--- config.mk ---
export PLATFORM = ihp-sg13g2
export DESIGN_NAME = counter_bcd_seq
export DESIGN_NICKNAME = d
export VERILOG_FILES = /design/src/rtl/counter_bcd_seq.sv
export SDC_FILE = /design/constraint.sdc
export NUM_CORES = 1
export LEC_CHECK = 0
export BUFFER_PORTS_ARGS = -buffer_cell sg13g2_buf_2
export CAP_MARGIN = 20
export CORE_MARGIN = 24
export CORE_UTILIZATION = 30
export DETAILED_ROUTE_END_ITERATION = 16
export GPL_TIMING_DRIVEN = 0
export MAX_ROUTING_LAYER = Metal4
export PLACE_DENSITY = 0.45
export SETUP_SLACK_MARGIN = 0.15
export SYNTH_ARGS = -nofsm -noshare
export SYNTH_HDL_FRONTEND = slang
export SYNTH_SLANG_ARGS = --single-unit
--- constraint.sdc ---
create_clock -name clk -period 2.3 [get_ports clk]
set_clock_uncertainty 0.15 [all_clocks]
set_input_delay 0.23 -clock clk [delete_from_list [all_inputs] [get_ports clk]]
set_output_delay 0.23 -clock clk [all_outputs]
set_load 0.02 [all_outputs]
--- src/rtl/counter_bcd_seq.sv ---
// Up/down binary counter with load and saturate/wrap, plus a serial double-dabble BCD converter.
// Latency: count 1 cycle; bcd valid WIDTH+1 cycles after count settles.
// Backpressure: none; a conversion always runs to completion, and a stale result triggers a rerun.
module counter_bcd_seq #(
  parameter int WIDTH  = 8,
  parameter int DIGITS = 3
) (
  input  logic                  clk,
  input  logic                  rst,
  input  logic                  en,
  input  logic                  ld,
  input  logic [WIDTH-1:0]      v,
  input  logic                  up,
  input  logic                  sat,
  output logic [WIDTH-1:0]      count,
  output logic [4*DIGITS-1:0]   bcd,
  output logic                  bcd_valid,
  output logic                  ovf
);

  localparam int ITW = $clog2(WIDTH + 1);
  localparam logic [WIDTH-1:0] MAXV    = {WIDTH{1'b1}};
  localparam logic [WIDTH-1:0] ONE     = {{(WIDTH-1){1'b0}}, 1'b1};
  localparam logic [ITW-1:0]   LAST_IT = ITW'(WIDTH - 1);
  localparam logic [ITW-1:0]   IT_ONE  = ITW'(1);

  typedef enum logic {IDLE, CONV} state_t;

  state_t              state, state_nxt;
  logic [WIDTH-1:0]    snap, last, snap_rot;
  logic [ITW-1:0]      iter;
  logic [4*DIGITS-1:0] work, adj, work_nxt;
  logic                at_limit, done;

  assign at_limit = up ? (count == MAXV) : (count == '0);

  always_ff @(posedge clk or posedge rst) begin
    if (rst) begin
      count <= '0;
      ovf   <= 1'b0;
    end else if (ld) begin
      count <= v;
      ovf   <= 1'b0;
    end else if (en) begin
      ovf <= at_limit;
      if (!at_limit) begin
        count <= up ? count + ONE : count - ONE;
      end else if (!sat) begin
        count <= up ? '0 : MAXV;
      end
    end else begin
      ovf <= 1'b0;
    end
  end

  always_ff @(posedge clk or posedge rst) begin
    if (rst) state <= IDLE;
    else     state <= state_nxt;
  end

  always_comb begin
    state_nxt = state;
    done      = 1'b0;
    case (state)
      IDLE: if (count != last) state_nxt = CONV;
      CONV: begin
        if (iter == LAST_IT) begin
          done      = 1'b1;
          state_nxt = IDLE;
        end
      end
      default: state_nxt = IDLE;
    endcase
  end

  // snap rotates rather than shifts so it holds the captured value again after WIDTH steps
  always_comb begin
    adj = work;
    for (int d = 0; d < DIGITS; d++) begin
      if (work[4*d +: 4] >= 4'd5) adj[4*d +: 4] = work[4*d +: 4] + 4'd3;
    end
    work_nxt = (adj << 1) | {{(4*DIGITS-1){1'b0}}, snap[WIDTH-1]};
    snap_rot = {snap[WIDTH-2:0], snap[WIDTH-1]};
  end

  always_ff @(posedge clk or posedge rst) begin
    if (rst) begin
      snap <= '0;
      last <= '0;
      iter <= '0;
      work <= '0;
      bcd  <= '0;
    end else begin
      case (state)
        IDLE: begin
          if (state_nxt == CONV) begin
            snap <= count;
            work <= '0;
            iter <= '0;
          end
        end
        CONV: begin
          work <= work_nxt;
          snap <= snap_rot;
          iter <= iter + IT_ONE;
          if (done) begin
            bcd  <= work_nxt;
            last <= snap_rot;
          end
        end
        default: ;
      endcase
    end
  end

  assign bcd_valid = (state == IDLE) && (last == count);

endmodule

==> results of run 1 <==
per-stage QoR:
stage | util | area (µm²) | power (mW) | worst slack, ns | std cells
finish | 0.3553 | 5764 | 3.160 | 0.3496 | 379
global route | 0.3553 | 5764 | 3.354 | 0.2051 | 379
CTS | 0.3551 | 5763 | 3.193 | 0.2506 | 379
detailed placement | 0.3456 | 5608 | 2.832 | 0.3256 | 366
global placement | 0.3336 | 5412 | 2.799 | 0.2290 | 339
floorplan | - | 5104 | 2.534 | 0.7842 | 305
sequential cells by signal, summed over array words and instances (netlist names):
register and cells:
count 8, state 1, ovf 1, iter 4
snap 8, last 7, bcd 12, work 12
logic make-up (layout without fill, tap and decap cells):
family	after synthesis	after routing	synth area share
XOR/XNOR	11	11	0.03129
multiplexers	18	18	0.06400
AND/OR/NAND/NOR	109	109	0.1927
flip-flops	53	53	0.5088
AO/OA/AOI/OAI	74	74	0.1446
buffers and inverters	40	114	0.05866
how the worst max path moves through the flow:
stage | startpoint | endpoint | slack (ns) | cells after the start
final | count[0]$_DFFE_PP0P_ | bcd_valid | 0.35 | 8
after global routing | count[0]$_DFFE_PP0P_ | bcd_valid | 0.21 | 8
after CTS | count[0]$_DFFE_PP0P_ | bcd_valid | 0.25 | 8
after global placement | rst | bcd[11]$_DFFE_PP0P_ | 0.23 | 2
after detailed placement | count[0]$_DFFE_PP0P_ | bcd_valid | 0.33 | 8
after floorplan | rst | bcd[0]$_DFFE_PP0P_ | 0.78 | 1
timing repair:
| action | in CTS | in global routing |
|---|---|---|
| endpoints found under the setup margin | 1 | 1 |
| cloned | 0 | 0 |
| gates resized for setup | 0 | 1 |
| setup buffers | 1 | 0 |
| pin swaps | 1 | 0 |
metal layers:
metal | GRT usage | part of all wire | vias up
Metal4 | 0 | 0.020 | 0
Metal2 | 0.1130 | 0.49 | 1145
Metal1 | - | - | 1249
Metal3 | 0.08415 | 0.49 | 50
Metal5 | - | 0 | -
where the power goes:
| part | total (mW) | internal [mW] | switching, mW |
|---|---|---|---|
| logic | 0.881 | 0.428 | 0.453 |
| registers | 1.92 | 1.73 | 0.188 |
| clock network | 0.361 | 0.149 | 0.211 |
worst max-delay path: stages (launching register included):
cell,delay [ns]
dfrbpq_1,0.20
buf_4,0.09
buf_1,0.19
xnor2_1,0.14
nand3_1,0.14
nor4_2,0.15
buf_2,0.14
buf_2,0.14
buf_2,0.13
final cells by class:
class / instances / area, µm² / share of cell area
Timing Repair Buffer: 62 / 513.5 / 0.08908
Clock inverter: 3 / 16.33 / 0.002833
Clock buffer: 9 / 130.6 / 0.02266
Buffer: 21 / 196.0 / 0.03399
Multi-Input combinational cell: 212 / 2208 / 0.3831
Inverter: 19 / 103.4 / 0.01794
Sequential cell: 53 / 2596 / 0.4504
cell usage in the layout (no fill, tap or decap), drive strengths merged:
master / netlist / final
a221oi: 5 / 5
a21oi: 21 / 21
and3: 1 / 1
xor2: 1 / 1
a21o: 4 / 4
nor3: 12 / 12
nand2: 21 / 21
nand4: 5 / 5
o21ai: 30 / 30
and2: 12 / 12
nor2b: 9 / 9
mux2: 18 / 18
inv: 19 / 22
xnor2: 10 / 10
and4: 1 / 1
nand2b: 7 / 7
dfrbpq: 53 / 53
nor2: 19 / 19
a22oi: 14 / 14
nand3: 13 / 13
or4: 1 / 1
buf: 21 / 92
or2: 1 / 1
nor4: 5 / 5
nand3b: 2 / 2
==> results.toml, run 1 <==
[clocking]
clk_latency_ns = 0.23
cts-root-buf = "buf_4"
path_clk_slew_ns = 0.05
cts_hold_buf = 0
cts_tree = "built"
cts_inserted_buffers = 9
cts.sinks = 53
clockBufferDepth = 2
htreeDepth = 3

[floorplanning]
fp.dieW_um = 178.4
die_area_um2 = 31840
core_area_um2 = 16230
num_rows = 33
die_h_um = 178.4
nWellTaps = 0
io_pins = 36
initial_core_util = 0.3145

[detailed_routing]
drt_wl_total_mm = 10.99
drtIter0Drc = 78
wl_per_cell_um = 29.00
wl_metal4_um = 225
vias_per_cell = 6.449
vias = 2444
drt-metal2-wl_mm = 5.400
dr.pass1.iters = 4
drtAntennaViolNets = 0
drc_errors = 0
wl_metal3_mm = 5.367

[setup_path]
critPathCaptureType = "output pin"
cp_data_arrival_time_ns = 1.57
startpoint_type = "flip-flop"
reg2reg_from = "count[0]$_DFFE_PP0P_"
worst-setup-path-type = "flip-flop to output pin"
r2r-end = "work[1]$_DFFE_PP0P_"
crit_path_max_fanout = 8
rrSetupSlack_ns = 0.42
worst_r2r_path_depth = 10
required_ns = 1.92

[yosys]
yosysTopAreaCellShare = 0.5088
syn-cell-area_um2 = 5104
synth_area_leaders = "dfrbpq_1 (51%), mux2_1 (6.4%), o21ai_1 (5.3%)"
synth-warning-count = 1
yosysMostFrequentCell = "dfrbpq_1"
yosys-top-cells-count = "dfrbpq_1 (53), o21ai_1 (30), a21oi_1 (21), nand2_1 (21)"
synth_top_flop_cell = "dfrbpq_1"
synth.distinct_cells = 29
syn-mean-instance-area_um2 = 16.73
synth_area_leader_cell = "dfrbpq_1"
synth-seq-cells = 53
seq_area_frac_synth = 0.5088
synth_fp_nets = 319
syn-instance-count = 305

[timing]
fin_hold_ws_ns = 0.02088
rsz0062_at_grt = "no"
hold_viol_final = 0
fmax_ghz = 0.5127
fin_crit_ns = 1.950
max_slew_margin = 0.8926
tightest_slew_ns = 0.2692
post-route-period-util = 0.8480
final-setup-viol-count = 0
fin_tns_setup_ns = 0
slew_viol_final = 0
drv_fanout = 0

[final_layout]
nets = 392
area_delta_synth_final_pct = 12.94
fillers = 1047
drive_gt1_frac = 0.1557
diodes = 0

[global_routing]
grtUsageTotal = 0.06737
grt_pass1_wl_mm = 17.15
antenna_found_initial = 0
grt_max_degree = 9
first_global_vias = 2570
overflow = 0

[job]
cap_violations = 0

[power_and_ir_drop]
leakage_nw = 678.2
power.density_nw_per_um2 = 548.2
ir_worst_vdd_mv = 2.783

[worst_hold_path]
hold_path_end = "count[7]$_DFFE_PP0P_"
min_from = "v[7]"
holdPathStages = 3
hold_path_class = "primary input to flip-flop"

[placed_design]
gp_congestion = 0.5566
io_buffers = 34
place_hpwl_mm = 8.346

[status]
status = "finished, final reports clean"
No activity file was read; power rests on OpenSTA's default activity.
==> run 2, diff against run 1 <==
ABC_AREA = 1   (was unset)
clock period = 2 ns   (was 2.3 ns; I/O delays follow)
==> run 2 against run 1 <==
  * Combinational power is 38% higher
  * Clock power grew 16%
  * Synthesized cell count up 9.5%
  * Sequential power increased by 18%
  * Wire length is 3.9% lower
  * Largest cell class unchanged
  * Area after synthesis fell by 0.25%
  * Critical path depth down 2
  * Clock-buffer cell count is the same
  * Setup slack worse by 0.021 ns
  * First-iteration DRC count fell by 44%
  * Highest routed layer unchanged
==> results.toml, run 2 <==
[yosys]
seq_area_frac_synth = 0.5100
syn-mean-instance-area_um2 = 15.24
yosysMostFrequentCell = "nand2_1"
syn-cell-area_um2 = 5091
synth_fp_nets = 348
synth_area_leader_cell = "dfrbpq_1"
synth_top_flop_cell = "dfrbpq_1"
synth-seq-cells = 53
yosys-top-cells-count = "nand2_1 (70), dfrbpq_1 (53), o21ai_1 (44), inv_1 (35), nor2_1 (32)"
synth-warning-count = 1
yosysTopAreaCellShare = 0.5100
syn-instance-count = 334
synth_area_leaders = "dfrbpq_1 (51%), nand2_1 (10%), o21ai_1 (7.8%)"
synth.distinct_cells = 27

[final_layout]
utilization = 0.3560
final_common_cell = "nand2_1"
fillers = 1068
area_delta_synth_final_pct = 13.47
reg_top3 = "bcd (12), work (12)"
layout_common_cells = "nand2_1 (70), dfrbpq_1 (52), o21ai_1 (44), buf_2 (39), inv_1 (38)"
design_area_um2 = 5777
diodes = 0
nets = 417
drive_gt1_frac = 0.1609

[worst_hold_path]
hold_path_end = "count[4]$_DFFE_PP0P_"
holdPathStages = 5
min_from = "v[4]"
hold_path_class = "primary input to flip-flop"

[timing]
fin_crit_ns = 1.671
rsz0062_at_grt = "no"
hold_viol_final = 0
final-setup-viol-count = 0
max_slew_margin = 0.8827
tightest_slew_ns = 0.2941
post-route-period-util = 0.8356
fmax_ghz = 0.5984
timing.final.ws_setup_ns = 0.3287
slew_viol_final = 0
drv_fanout = 0

[setup_path]
crit_buf_inv = 3
crit_path_max_fanout = 7
cp_top_family = "buffers and inverters"
path_cells = "inv_1 -> a22oi_1 -> and4_1 -> nand2_1 -> inv_1 -> buf_2"
critPathCaptureType = "output pin"
required_ns = 1.65
rrSetupSlack_ns = 0.35
r2r-end = "work[7]$_DFFE_PP0P_"
reg2reg_from = "count[2]$_DFFE_PP0P_"
startpoint_type = "flip-flop"
worst_path_most_repeated_cell = "inv_1"
cp_slowest_cell = "dfrbpq_1"
critical-path-max-stage-delay_ns = 0.30
worst-setup-path-type = "flip-flop to output pin"
worst_r2r_path_depth = 9
cp_data_arrival_time_ns = 1.32

[detailed_routing]
drtIter0Drc = 44
wl_per_cell_um = 26.13
drt_wl_total_mm = 10.56
vias = 2339
vias_per_cell = 5.790
drc_errors = 0
dr.pass1.iters = 4
drtAntennaViolNets = 0

[placed_design]
io_buffers = 34
post_dp_cell_area_um2 = 5538
dp_slack_ns = 0.1824
gp_congestion = 0.5626
place_hpwl_mm = 8.169

[floorplanning]
io_pins = 36
initial_core_util = 0.3138
die_area_um2 = 31780
die_h_um = 178.3
nWellTaps = 0
core_area_um2 = 16230
num_rows = 33
fp.dieW_um = 178.3

[global_routing]
grt_pass1_wl_mm = 16.59
grtUsageTotal = 0.06555
grt_max_degree = 9
antenna_found_initial = 0
overflow = 0
first_global_vias = 2560

[clocking]
cts.sinks = 53
clk_latency_ns = 0.24
cts_inserted_buffers = 9
cts_tree = "built"
clockBufferDepth = 2
htreeDepth = 3
path_clk_slew_ns = 0.06
cts-root-buf = "buf_4"

[job]
cap_violations = 0

[power_and_ir_drop]
leakage_nw = 676.4
power.density_nw_per_um2 = 675.8
fin_total_pwr_mw = 3.904
ir_worst_vdd_mv = 9.944

[status]
status = "finished, final reports clean"
==> run 2: cell type report <==
type | instances | area, µm² | area share
plain buffers | 12 | 145.2 | 0.02513
clock inverters | 3 | 16.33 | 0.002827
multi-input cells | 230 | 2126 | 0.3681
inverters | 39 | 226.8 | 0.03926
repair buffers | 58 | 533.4 | 0.09234
clock buffers | 9 | 130.6 | 0.02261
flip-flops and latches | 53 | 2598 | 0.4497
==> run 2: how the worst max path moves through the flow <==
stage                                      to  cells past startpoint                  from
after floorplan            bcd[0]$_DFFE_PP0P_                      1                   rst
after global placement    iter[3]$_DFFE_PP0P_                      2                   rst
after detailed placement  work[7]$_DFFE_PP0P_                     11       state$_DFF_PP0_
after CTS                 work[5]$_DFFE_PP0P_                      9  count[5]$_DFFE_PP0P_
after global routing      work[5]$_DFFE_PP0P_                      9  count[2]$_DFFE_PP0P_
final                               bcd_valid                      6  count[2]$_DFFE_PP0P_
==> run 2: timing repair <==
action,in CTS,in global routing
hold buffers,5,0
hold endpoints to repair,5,0
setup buffers,0,0
setup endpoints to repair,0,24
resized for setup,0,5
==> run 2: through the flow <==
step           std cells  hold slack, ns  TNS, ns
2_1_floorplan        334          0.1179        0
3_3_place_gp         368          0.1311  -0.3449
3_5_place_dp         387          0.1318        0
4_1_cts              404         0.02527        0
5_1_grt              404         0.03066        0
6_report             404         0.03456        0
==> run 2: report_power, final <==
group	switching, mW	total (mW)	internal, mW
sequential	0.191	2.26	2.07
combinational	0.710	1.22	0.512
clock	0.247	0.418	0.171
total	1.15	3.90	2.76
==> run 2: tightest hold or removal path: stages <==
cell and delay [ns]:
buf_2 0.06, nand2_1 0.03, inv_1 0.03, a21oi_1 0.04, nand2_1 0.04
==> run 2: per-layer routing <==
layer	vias up	wire length, µm	global-route usage	part of all wire
Metal1	1262	-	-	-
Metal2	1058	5347	0.1126	0.51
Metal3	19	5052	0.07985	0.48
Metal4	0	158	0	0.015
Metal5	-	0	-	0
==> run 2: logic make-up (layout without fill, tap and decap cells) <==
group                     Yosys count  in the layout  synth area share
muxes                               8              8           0.02851
xor gates and xnor gates           19             19           0.05417
and+or+nand+nor                   133            133            0.2085
buffers and inverters              51            121           0.07235
AOI/OAI and AO/OA                  70             70            0.1265
DFF                                53             53            0.5100
==> run 3, diff against run 2 <==
clock period = 1.65 ns   (was 2 ns; I/O delays follow)
==> run 3 against run 2 <==
  * Register-to-register slack lost 0.10 ns
  * Flip-flop and latch count is the same
  * Sequential power grew 21%
  * Wire length grew 3.3%
  * Sequential share of layout area shrank 2.0 points
  * Critical path type unchanged
==> results.toml, run 3 (synthesis gave the netlist of run 2 again) <==
[worst_hold_path]
hold_path_class = "primary input to flip-flop"

[floorplanning]
io_pins = 36
die_h_um = 178.3
die_area_um2 = 31780
fp.dieW_um = 178.3
core_area_um2 = 16230
initial_core_util = 0.3138
num_rows = 33
nWellTaps = 0

[clocking]
htreeDepth = 3
cts_inserted_buffers = 9
cts_tree = "built"
path_clk_slew_ns = 0.05
cts.sinks = 53
clk_latency_ns = 0.25
cts-root-buf = "buf_4"
clockBufferDepth = 2

[final_layout]
layout_common_cells = "nand2_1 (70), dfrbpq_1 (46), o21ai_1 (44), buf_2 (39), inv_1 (34)"
fillers = 1063
reg_top3 = "bcd (12), work (12)"
drive_gt1_frac = 0.1939
final_common_cell = "nand2_1"
diodes = 0
multi_input_area_um2 = 2141
nets = 436
seq_area_um2 = 2609
area_delta_synth_final_pct = 19.24

[placed_design]
dp_slack_ns = -0.1676
place_hpwl_mm = 8.169
gp_congestion = 0.5626
io_buffers = 34

[detailed_routing]
drtAntennaViolNets = 0
vias_per_cell = 5.660
vias = 2394
drt_wl_total_mm = 10.90
dr.pass1.iters = 4
drtIter0Drc = 89
wl_per_cell_um = 25.78
wl_metal4_um = 54
wl_metal3_mm = 5.054
drc_errors = 0
drt-metal2-wl_mm = 5.796

[timing]
post-route-period-util = 0.8836
timing.final.ws_setup_ns = 0.1921
fin_tns_setup_ns = 0
drv_fanout = 0
hold_viol_final = 0
tightest_slew_ns = 0.2821
rsz0062_at_grt = "yes"
slew_viol_final = 0
fin_crit_ns = 1.458
final-setup-viol-count = 0
max_slew_margin = 0.8875
fmax_ghz = 0.6859

[setup_path]
required_ns = 1.33
rrSetupSlack_ns = 0.25
r2r-end = "snap[4]$_DFFE_PP0P_"
critPathCaptureType = "output pin"
reg2reg_from = "state$_DFF_PP0_"
worst_path_most_repeated_cell = "buf_8"
cp_data_arrival_time_ns = 1.14
worst-setup-path-type = "flip-flop to output pin"
crit_path_max_fanout = 8
worst_r2r_path_depth = 11
critical-path-max-stage-delay_ns = 0.19
cp.depth = 9
crit_path_start = "state$_DFF_PP0_"
crit_path_end = "bcd_valid"
crit_buf_inv = 6
startpoint_type = "flip-flop"
cp_top_family = "buffers and inverters"
cp_slowest_cell = "dfrbpq_2"
path_cells = "buf_8 -> buf_8 -> inv_8 -> o21ai_1 -> nor4_2 -> nand2_1 -> buf_2 -> inv_4 -> buf_8"

[global_routing]
grt_max_degree = 9
first_global_vias = 2587
overflow = 0
grt_pass1_wl_mm = 16.93
antenna_found_initial = 0
grtUsageTotal = 0.06694

[power_and_ir_drop]
power.density_nw_per_um2 = 790.3
ir_worst_vdd_mv = 13.28
leakage_nw = 661.3
fin_total_pwr_mw = 4.798

[status]
status = "finished, final reports clean"

[job]
cap_violations = 0
## run 3: cell count changes in the layout (fill, tap and decap cells not counted), moves of 2 or more
cell / delta
buf_1: +12
buf_8: +6
dfrbpq_1: -6
dfrbpq_2: +6
inv_1: -4
dlygate4sd3_1: +2
inv_2: +2
## run 3: power breakdown
group          internal [mW]  switching (mW)
Combinational          0.657           0.892
Sequential              2.52           0.221
Clock                  0.207           0.301
Total                   3.38            1.41
## run 3: how the worst min path moves through the flow
stage | startpoint | to | cells after the start
6_report | ld | count[2]$_DFFE_PP0P_ | 3
5_1_grt | ld | count[2]$_DFFE_PP0P_ | 3
4_1_cts | ld | count[2]$_DFFE_PP0P_ | 3
3_5_place_dp | work[6]$_DFFE_PP0P_ | work[6]$_DFFE_PP0P_ | 2
3_3_place_gp | work[6]$_DFFE_PP0P_ | work[6]$_DFFE_PP0P_ | 2
2_1_floorplan | en | ovf$_DFF_PP0_ | 1
## run 3: routing by layer
| metal | vias up | track usage | share of wire |
|---|---|---|---|
| Metal3 | 14 | 0.07962 | 0.46 |
| Metal5 | - | - | 0 |
| Metal2 | 1074 | 0.1175 | 0.53 |
| Metal1 | 1306 | - | - |
| Metal4 | 0 | 0 | 0.0050 |
## run 3: worst reg2reg max path, stage by stage (launching register included)
cell,delay (ns)
dfrbpq_2,0.19
buf_8,0.07
buf_8,0.08
inv_8,0.04
o21ai_1,0.07
nor4_2,0.14
nand2_1,0.10
buf_4,0.10
buf_8,0.08
buf_4,0.09
buf_8,0.09
o21ai_1,0.09
## run 3: stage by stage
step           instance area, µm²  utilization  hold slack [ns]  std cells
2_1_floorplan                5091            -           0.1138        334
3_3_place_gp                 5400       0.3328           0.1311        368
3_5_place_dp                 5538       0.3413           0.1318        387
4_1_cts                      5895       0.3633         0.004020        411
5_1_grt                      6071       0.3741          0.01137        423
6_report                     6071       0.3741          0.01515        423
## run 3: layout make-up
cell class | instances | share of cell area
repair buffers | 77 | 0.1270
clock inverters | 3 | 0.002690
plain buffers | 12 | 0.02540
inverters | 39 | 0.04094
multi-input cells | 230 | 0.3527
flip-flops and latches | 53 | 0.4298
clock buffers | 9 | 0.02152
## run 3: timing repair
action | 4_1_cts | 5_1_grt
hold endpoints to repair | 7 | 0
gates cloned | 0 | 0
setup buffers | 5 | 12
setup endpoints to repair | 37 | 39
resized for setup | 17 | 17
pin swaps | 4 | 7
hold buffers | 7 | 0
